File: src/rtl/waveram_arbiter_if.sv
// Wave RAM arbiter bus bundle: voice read ports, host write port and RAM port.
// The slave modport is the arbiter's view; the master modport is the
// surrounding system (voices, host loader and RAM).
interface waveram_arbiter_if #(
    parameter int NUM_VOICES = 4,
    parameter int ADDR_WIDTH = 13,
    parameter int DATA_WIDTH = 8
);
    // voice read side
    logic [NUM_VOICES-1:0]            i_voice_req;
    logic [NUM_VOICES*ADDR_WIDTH-1:0] i_voice_addr;
    logic [NUM_VOICES-1:0]            o_voice_grant;
    logic [NUM_VOICES-1:0]            o_voice_valid;
    logic [DATA_WIDTH-1:0]            o_voice_data;

    // host wavetable load side
    logic                             i_host_wr_req;
    logic [ADDR_WIDTH-1:0]            i_host_wr_addr;
    logic [DATA_WIDTH-1:0]            i_host_wr_data;
    logic                             o_host_wr_ack;

    // synchronous RAM side
    logic [ADDR_WIDTH-1:0]            o_ram_addr;
    logic                             o_ram_we;
    logic [DATA_WIDTH-1:0]            o_ram_wdata;
    logic [DATA_WIDTH-1:0]            i_ram_rdata;

    modport slave (
        input  i_voice_req, i_voice_addr,
        output o_voice_grant, o_voice_valid, o_voice_data,
        input  i_host_wr_req, i_host_wr_addr, i_host_wr_data,
        output o_host_wr_ack,
        output o_ram_addr, o_ram_we, o_ram_wdata,
        input  i_ram_rdata
    );

    modport master (
        output i_voice_req, i_voice_addr,
        input  o_voice_grant, o_voice_valid, o_voice_data,
        output i_host_wr_req, i_host_wr_addr, i_host_wr_data,
        input  o_host_wr_ack,
        input  o_ram_addr, o_ram_we, o_ram_wdata,
        output i_ram_rdata
    );
endinterface

File: src/rtl/waveram_arbiter.sv
// Wave RAM arbiter: shares one synchronous wave RAM between NUM_VOICES
// oscillator readers (round-robin) and a host wavetable loader (priority,
// with a fairness flag so a stream of host writes cannot starve voices).
// One access issued per cycle; read data returns to the granted voice
// three cycles after its request was evaluated.
module waveram_arbiter #(
    parameter int NUM_VOICES = 4,
    parameter int ADDR_WIDTH = 13,
    parameter int DATA_WIDTH = 8
) (
    input  logic               i_clock,
    input  logic               i_reset_n,
    waveram_arbiter_if.slave   bus
);

    localparam int PTR_W = (NUM_VOICES > 1) ? $clog2(NUM_VOICES) : 1;

    // issue stage registers (visible the cycle after arbitration)
    logic [NUM_VOICES-1:0] grant_q, grant_d;
    logic                  ack_q, ack_d;
    logic [ADDR_WIDTH-1:0] addr_q, addr_d;
    logic                  we_q, we_d;
    logic [DATA_WIDTH-1:0] wdata_q, wdata_d;

    // arbitration state
    logic [PTR_W-1:0]      ptr_q, ptr_d;
    logic                  host_last_q, host_last_d;

    // read return pipeline: RAM cycle, then registered data stage
    logic [NUM_VOICES-1:0] valid_p1_q;
    logic [NUM_VOICES-1:0] valid_q;
    logic [DATA_WIDTH-1:0] data_q;

    // arbitration intermediates
    logic [NUM_VOICES-1:0] voice_eff;
    logic                  host_eff;
    logic                  rr_found;
    logic [PTR_W-1:0]      rr_idx;
    logic [PTR_W-1:0]      cand;
    logic                  host_wins;

    // Requesters currently being served are masked so a held request is not
    // granted twice; round-robin search starts one past the last voice granted.
    always_comb begin
        voice_eff = bus.i_voice_req & ~grant_q;
        host_eff  = bus.i_host_wr_req & ~ack_q;
        rr_found  = 1'b0;
        rr_idx    = ptr_q;
        cand      = '0;
        for (int unsigned off = 1; off <= NUM_VOICES; off++) begin
            cand = PTR_W'((32'(ptr_q) + off) % NUM_VOICES);
            if (!rr_found && voice_eff[cand]) begin
                rr_found = 1'b1;
                rr_idx   = cand;
            end
        end
        // host yields once to any waiting voice right after a host write
        host_wins = host_eff && !(host_last_q && rr_found);
    end

    // Next-state selection for the single access issued this cycle.
    always_comb begin
        grant_d     = '0;
        ack_d       = 1'b0;
        we_d        = 1'b0;
        addr_d      = addr_q;
        wdata_d     = wdata_q;
        ptr_d       = ptr_q;
        host_last_d = host_last_q;
        if (host_wins) begin
            ack_d       = 1'b1;
            we_d        = 1'b1;
            addr_d      = bus.i_host_wr_addr;
            wdata_d     = bus.i_host_wr_data;
            host_last_d = 1'b1;
        end else if (rr_found) begin
            grant_d[rr_idx] = 1'b1;
            addr_d          = bus.i_voice_addr[int'(rr_idx)*ADDR_WIDTH +: ADDR_WIDTH];
            ptr_d           = rr_idx;
            host_last_d     = 1'b0;
        end
    end

    // Issue stage and arbitration state; reset restarts the search at voice 0.
    always_ff @(posedge i_clock or negedge i_reset_n) begin
        if (!i_reset_n) begin
            grant_q     <= '0;
            ack_q       <= 1'b0;
            addr_q      <= '0;
            we_q        <= 1'b0;
            wdata_q     <= '0;
            ptr_q       <= PTR_W'(NUM_VOICES - 1);
            host_last_q <= 1'b0;
        end else begin
            grant_q     <= grant_d;
            ack_q       <= ack_d;
            addr_q      <= addr_d;
            we_q        <= we_d;
            wdata_q     <= wdata_d;
            ptr_q       <= ptr_d;
            host_last_q <= host_last_d;
        end
    end

    // Read return: track grants through the RAM latency, capture data and
    // pulse valid for the owning voice; reset drops anything in flight.
    always_ff @(posedge i_clock or negedge i_reset_n) begin
        if (!i_reset_n) begin
            valid_p1_q <= '0;
            valid_q    <= '0;
            data_q     <= '0;
        end else begin
            valid_p1_q <= grant_q;
            valid_q    <= valid_p1_q;
            if (|valid_p1_q) begin
                data_q <= bus.i_ram_rdata;
            end
        end
    end

    assign bus.o_voice_grant = grant_q;
    assign bus.o_voice_valid = valid_q;
    assign bus.o_voice_data  = data_q;
    assign bus.o_host_wr_ack = ack_q;
    assign bus.o_ram_addr    = addr_q;
    assign bus.o_ram_we      = we_q;
    assign bus.o_ram_wdata   = wdata_q;

endmodule

File: src/flat_wrapper.sv
// flat-port wrapper written by rule: the top's interface ports become plain ports
module waveram_arbiter_flat 
#(
    parameter int NUM_VOICES = 4,
    parameter int ADDR_WIDTH = 13,
    parameter int DATA_WIDTH = 8
)
  (i_clock, i_reset_n, bus_i_voice_req, bus_i_voice_addr, bus_o_voice_grant, bus_o_voice_valid, bus_o_voice_data, bus_i_host_wr_req, bus_i_host_wr_addr, bus_i_host_wr_data, bus_o_host_wr_ack, bus_o_ram_addr, bus_o_ram_we, bus_o_ram_wdata, bus_i_ram_rdata);
  waveram_arbiter_if #(.NUM_VOICES(NUM_VOICES), .ADDR_WIDTH(ADDR_WIDTH), .DATA_WIDTH(DATA_WIDTH)) bus_i ();
  input  logic i_clock;
  input  logic i_reset_n;
  input wire logic [$bits(bus_i.i_voice_req)-1:0] bus_i_voice_req;
  input wire logic [$bits(bus_i.i_voice_addr)-1:0] bus_i_voice_addr;
  output wire logic [$bits(bus_i.o_voice_grant)-1:0] bus_o_voice_grant;
  output wire logic [$bits(bus_i.o_voice_valid)-1:0] bus_o_voice_valid;
  output wire logic [$bits(bus_i.o_voice_data)-1:0] bus_o_voice_data;
  input wire logic [$bits(bus_i.i_host_wr_req)-1:0] bus_i_host_wr_req;
  input wire logic [$bits(bus_i.i_host_wr_addr)-1:0] bus_i_host_wr_addr;
  input wire logic [$bits(bus_i.i_host_wr_data)-1:0] bus_i_host_wr_data;
  output wire logic [$bits(bus_i.o_host_wr_ack)-1:0] bus_o_host_wr_ack;
  output wire logic [$bits(bus_i.o_ram_addr)-1:0] bus_o_ram_addr;
  output wire logic [$bits(bus_i.o_ram_we)-1:0] bus_o_ram_we;
  output wire logic [$bits(bus_i.o_ram_wdata)-1:0] bus_o_ram_wdata;
  input wire logic [$bits(bus_i.i_ram_rdata)-1:0] bus_i_ram_rdata;
  assign bus_i.i_voice_req = bus_i_voice_req;
  assign bus_i.i_voice_addr = bus_i_voice_addr;
  assign bus_o_voice_grant = bus_i.o_voice_grant;
  assign bus_o_voice_valid = bus_i.o_voice_valid;
  assign bus_o_voice_data = bus_i.o_voice_data;
  assign bus_i.i_host_wr_req = bus_i_host_wr_req;
  assign bus_i.i_host_wr_addr = bus_i_host_wr_addr;
  assign bus_i.i_host_wr_data = bus_i_host_wr_data;
  assign bus_o_host_wr_ack = bus_i.o_host_wr_ack;
  assign bus_o_ram_addr = bus_i.o_ram_addr;
  assign bus_o_ram_we = bus_i.o_ram_we;
  assign bus_o_ram_wdata = bus_i.o_ram_wdata;
  assign bus_i.i_ram_rdata = bus_i_ram_rdata;
  waveram_arbiter #(.NUM_VOICES(NUM_VOICES), .ADDR_WIDTH(ADDR_WIDTH), .DATA_WIDTH(DATA_WIDTH)) u_core (.i_clock(i_clock), .i_reset_n(i_reset_n), .bus(bus_i));
endmodule
File: config.mk
export PLATFORM = asap7
export DESIGN_NAME = waveram_arbiter_flat
export DESIGN_NICKNAME = d
export VERILOG_FILES = /design/src/rtl/waveram_arbiter_if.sv /design/src/rtl/waveram_arbiter.sv /design/src/flat_wrapper.sv
export SDC_FILE = /design/constraint.sdc
export NUM_CORES = 1
export LEC_CHECK = 0
export CORE_MARGIN = 0.5
export CORE_UTILIZATION = 50
export CORNER = TC
export CTS_BUF_LIST = BUFx8_ASAP7_75t_R BUFx16f_ASAP7_75t_R
export DETAILED_ROUTE_END_ITERATION = 7
export DONT_BUFFER_PORTS = 1
export GPL_TIMING_DRIVEN = 0
export PLACE_DENSITY_LB_ADDON = 0.2
export SYNTH_ARGS = -nofsm -noshare
export SYNTH_HDL_FRONTEND = slang
export SYNTH_SLANG_ARGS = --single-unit
File: constraint.sdc
# times in ps, capacitances in fF
create_clock -name i_clock -period 320 [get_ports i_clock]
set_input_delay 32 -clock i_clock [delete_from_list [all_inputs] [get_ports i_clock]]
set_output_delay 32 -clock i_clock [all_outputs]
set_load 5 [all_outputs]
==> metrics.csv <==
metric,value,unit
dr.max_layer_used,M5,
ir_drop,5.00,mV
worstPathArrival,363,ps
fin_ws,0.0114,ps
die_y,9.59,microns
end_kind,flop,
vias_per_cell,6.78,
wl_m2,272,microns
route.detailed.drc,0,
clk_latency,50,ps
numCtsBuffers,5,
ys_ff_latch,45,
r2r_cells,8,
status,finished clean,
dp_cells,375,
drt_iter0_drc,77,
worst_pin_slew,203,ps
crit_path_max_fanout,10,
core_area,71.4,sq um
instances_no_fill,423,
numPortBuffers,0,
root_buffer,BUFx8,
dr_wl_m3,369,microns
synth_cell_types,27,
drive_gt1_share,31.0,%
fillerInstances,409,
grt_max_degree,46,
cts_tree,built,
wire_per_inst,1.94,microns
synth_area_leaders,"DFFASRHQNx1 (46%), AO21x1 (7.3%), AND3x1 (7.1%)",
finalCritPeriodShare,100,%
io_pins,127,
crit_type,reg -> reg,
yosysTopAreaCell,DFFASRHQNx1,
finalHoldViolations,0,
grt.overflow.total,0,
cp-start-kind,flop,
dieArea,92.0,sq um
p_leak,28.2,nW
grt_pass1_vias,2684,
rsz0062_at_grt,true,
ys_seq_area_share,46.2,%
setup_viol,0,
synth.top_cell.area_share,46.2,%
nets,448,
ant_nets,0,
pre_cts_slack,-5.87,ps
clk_path_buf_depth,2,
start_util,51.7,%
fin_crit,320,ps
dr.pass1.iters,4,
htreeDepth,2,
syn2layout_area_growth,21.9,%
clkSlewWorstSetupHoldPaths,19,ps
hold_depth,2,
cap_violations,0,
routed_wirelength,819,microns
die_w,9.59,microns
p_per_area,24300,mW/mm^2
dp.final_hpwl,611,microns
place.gp.congestion,0.532,
row_count,31,
postSynthAreaPerCell,0.137,sq um
clock-sinks,45,
vias,2869,
track_usage,10.9,%
cp.required,363,ps
grt_pass1_wl,1230,microns
maxSlewViolCount,0,
syn-cell-area,36.9,sq um
slew-limit-headroom,36.6,%
hold_class,in -> reg,
fmax,3130,MHz
hold_slack,1.85,ps
wl_m4,103,microns
synthCells,269,
n_antenna_cell,0,
ys_warn_count,1,
clock_skew,3.49,ps
[cells in the mapped netlist (all sizes together)]
library cell,instances
AND2,1
OA21,15
AND3,31
AO33,1
BUF,21
NOR2,21
OA211,14
AO21,31
AO22,1
AOI22,2
INV,47
AO221,13
DFFASRHQN,45
OR3,2
AO32,1
NAND2,4
OR4,14
OAI21,2
NOR3,2
TIEHI,1
[final timing paths]
check / from / endpoint / slack [ps]
max: u_core.bus.o_voice_grant[3]$_DFF_PN0_ / u_core.bus.o_ram_addr[7]$_DFFE_PN0P_ / 0.01
min: bus_i_ram_rdata[3] / u_core.bus.o_voice_data[3]$_DFFE_PN0P_ / 2
max reg2reg: u_core.bus.o_voice_grant[3]$_DFF_PN0_ / u_core.bus.o_ram_addr[7]$_DFFE_PN0P_ / 0.01
min reg2reg: u_core.valid_p1_q[1]$_DFF_PN0_ / u_core.bus.o_voice_valid[1]$_DFF_PN0_ / 46
max in group asynchronous: i_reset_n / u_core.ptr_q[0]$_DFFE_PN1P_ / 225
min in group asynchronous: i_reset_n / u_core.bus.o_ram_addr[2]$_DFFE_PN0P_ / 15
[cells by family (layout without fill, tap and decap cells)]
logic type | count (synthesis) | count (layout) | share of synthesized area [%]
AO/OA/AOI/OAI | 80 | 80 | 23.8
AND/OR/NAND/NOR | 75 | 75 | 19.1
buffers and inverters | 68 | 116 | 10.8
flip-flops | 45 | 45 | 46.2
other | 1 | 45 | 0.118
[layer usage]
metal / global-route usage [%] / vias to the layer above
M1: - / 1065
M2: 23.4 / 1481
M3: 20.4 / 248
M4: 4.16 / 75
M5: 6.04 / 0
M6: 0 / 0
M7: 0 / -
[cell usage in the layout (no fill, tap or decap)]
cell and instances:
AO221x2 7, BUFx3 13, AO32x1 1, INVx1 47
BUFx2 43, OR3x1 2, OA211x2 14, AND3x1 30
AO221x1 6, NOR2x1 19, INVx4 1, INVx6 1
BUFx8 5, TIEHIx1 45, AOI22x1 2, AO22x2 1
NAND2x2 1, AO33x2 1, BUFx12f 1, OAI21x1 2
NOR2x2 2, AO21x1 31, OR4x1 14, AND2x2 1
OA21x2 15, NAND2x1 3, NOR3x1 2, BUFx4f 1
INVx2 1, BUFx6f 3, DFFASRHQNx1 45, AND3x2 1
[flip-flops by register name, indices dropped and copies added (netlist names)]
register	cells
u_core.bus.o_voice_grant	4
u_core.ptr_q	2
u_core.bus.o_voice_valid	4
u_core.bus.o_ram_addr	13
u_core.bus.o_voice_data	8
u_core.bus.o_ram_wdata	8
u_core.host_last_q	1
u_core.valid_p1_q	4
u_core.bus.o_host_wr_ack	1
[critical path: stages (launching register included)]
cell and delay (ps):
DFFASRHQNx1 74, AND3x2 34, OR3x1 33, BUFx6f 24, BUFx12f 20, AND3x1 16
OR4x1 38, OA211x2 37, AO221x2 36
[what timing repair did]
action	in CTS	in global routing
endpoints found under the hold margin	75	1
resized for setup	1	6
hold buffers	31	1
endpoints found under the setup margin	5	9
pin swaps	1	1
cloned	0	0
setup buffers	5	3
[per-stage QoR]
stage / utilization [%] / cell area (sq um) / setup TNS (ps) / power [mW]
detailed placement: 56.9 / 40.7 / -25.2 / 0.939
global route: 63.0 / 45.0 / -25.0 / 1.13
finish: 63.0 / 45.0 / 0 / 1.09
global placement: 56.9 / 40.7 / -20.6 / 0.933
floorplan: - / 38.9 / 0 / 0.882
CTS: 62.3 / 44.5 / 0 / 1.08
[where the power goes]
part           switching [mW]  internal [mW]  total [mW]
combinational           0.378          0.294       0.672
sequential             0.0381          0.264       0.302
clock                  0.0605         0.0580       0.119
total                   0.477          0.616        1.09
[area by class of cell]
type	count	area, sq um	area share, %
inverters	47	2.06	4.57
multi-input cells	155	15.9	35.3
clock inverters	3	0.262	0.583
tie cells	45	1.97	4.37
repair buffers	40	3.03	6.74
plain buffers	21	2.06	4.57
well taps	62	1.81	4.02
clock buffers	5	0.875	1.94
flip-flops and latches	45	17.1	37.9
(Power assumes the default switching activity.)
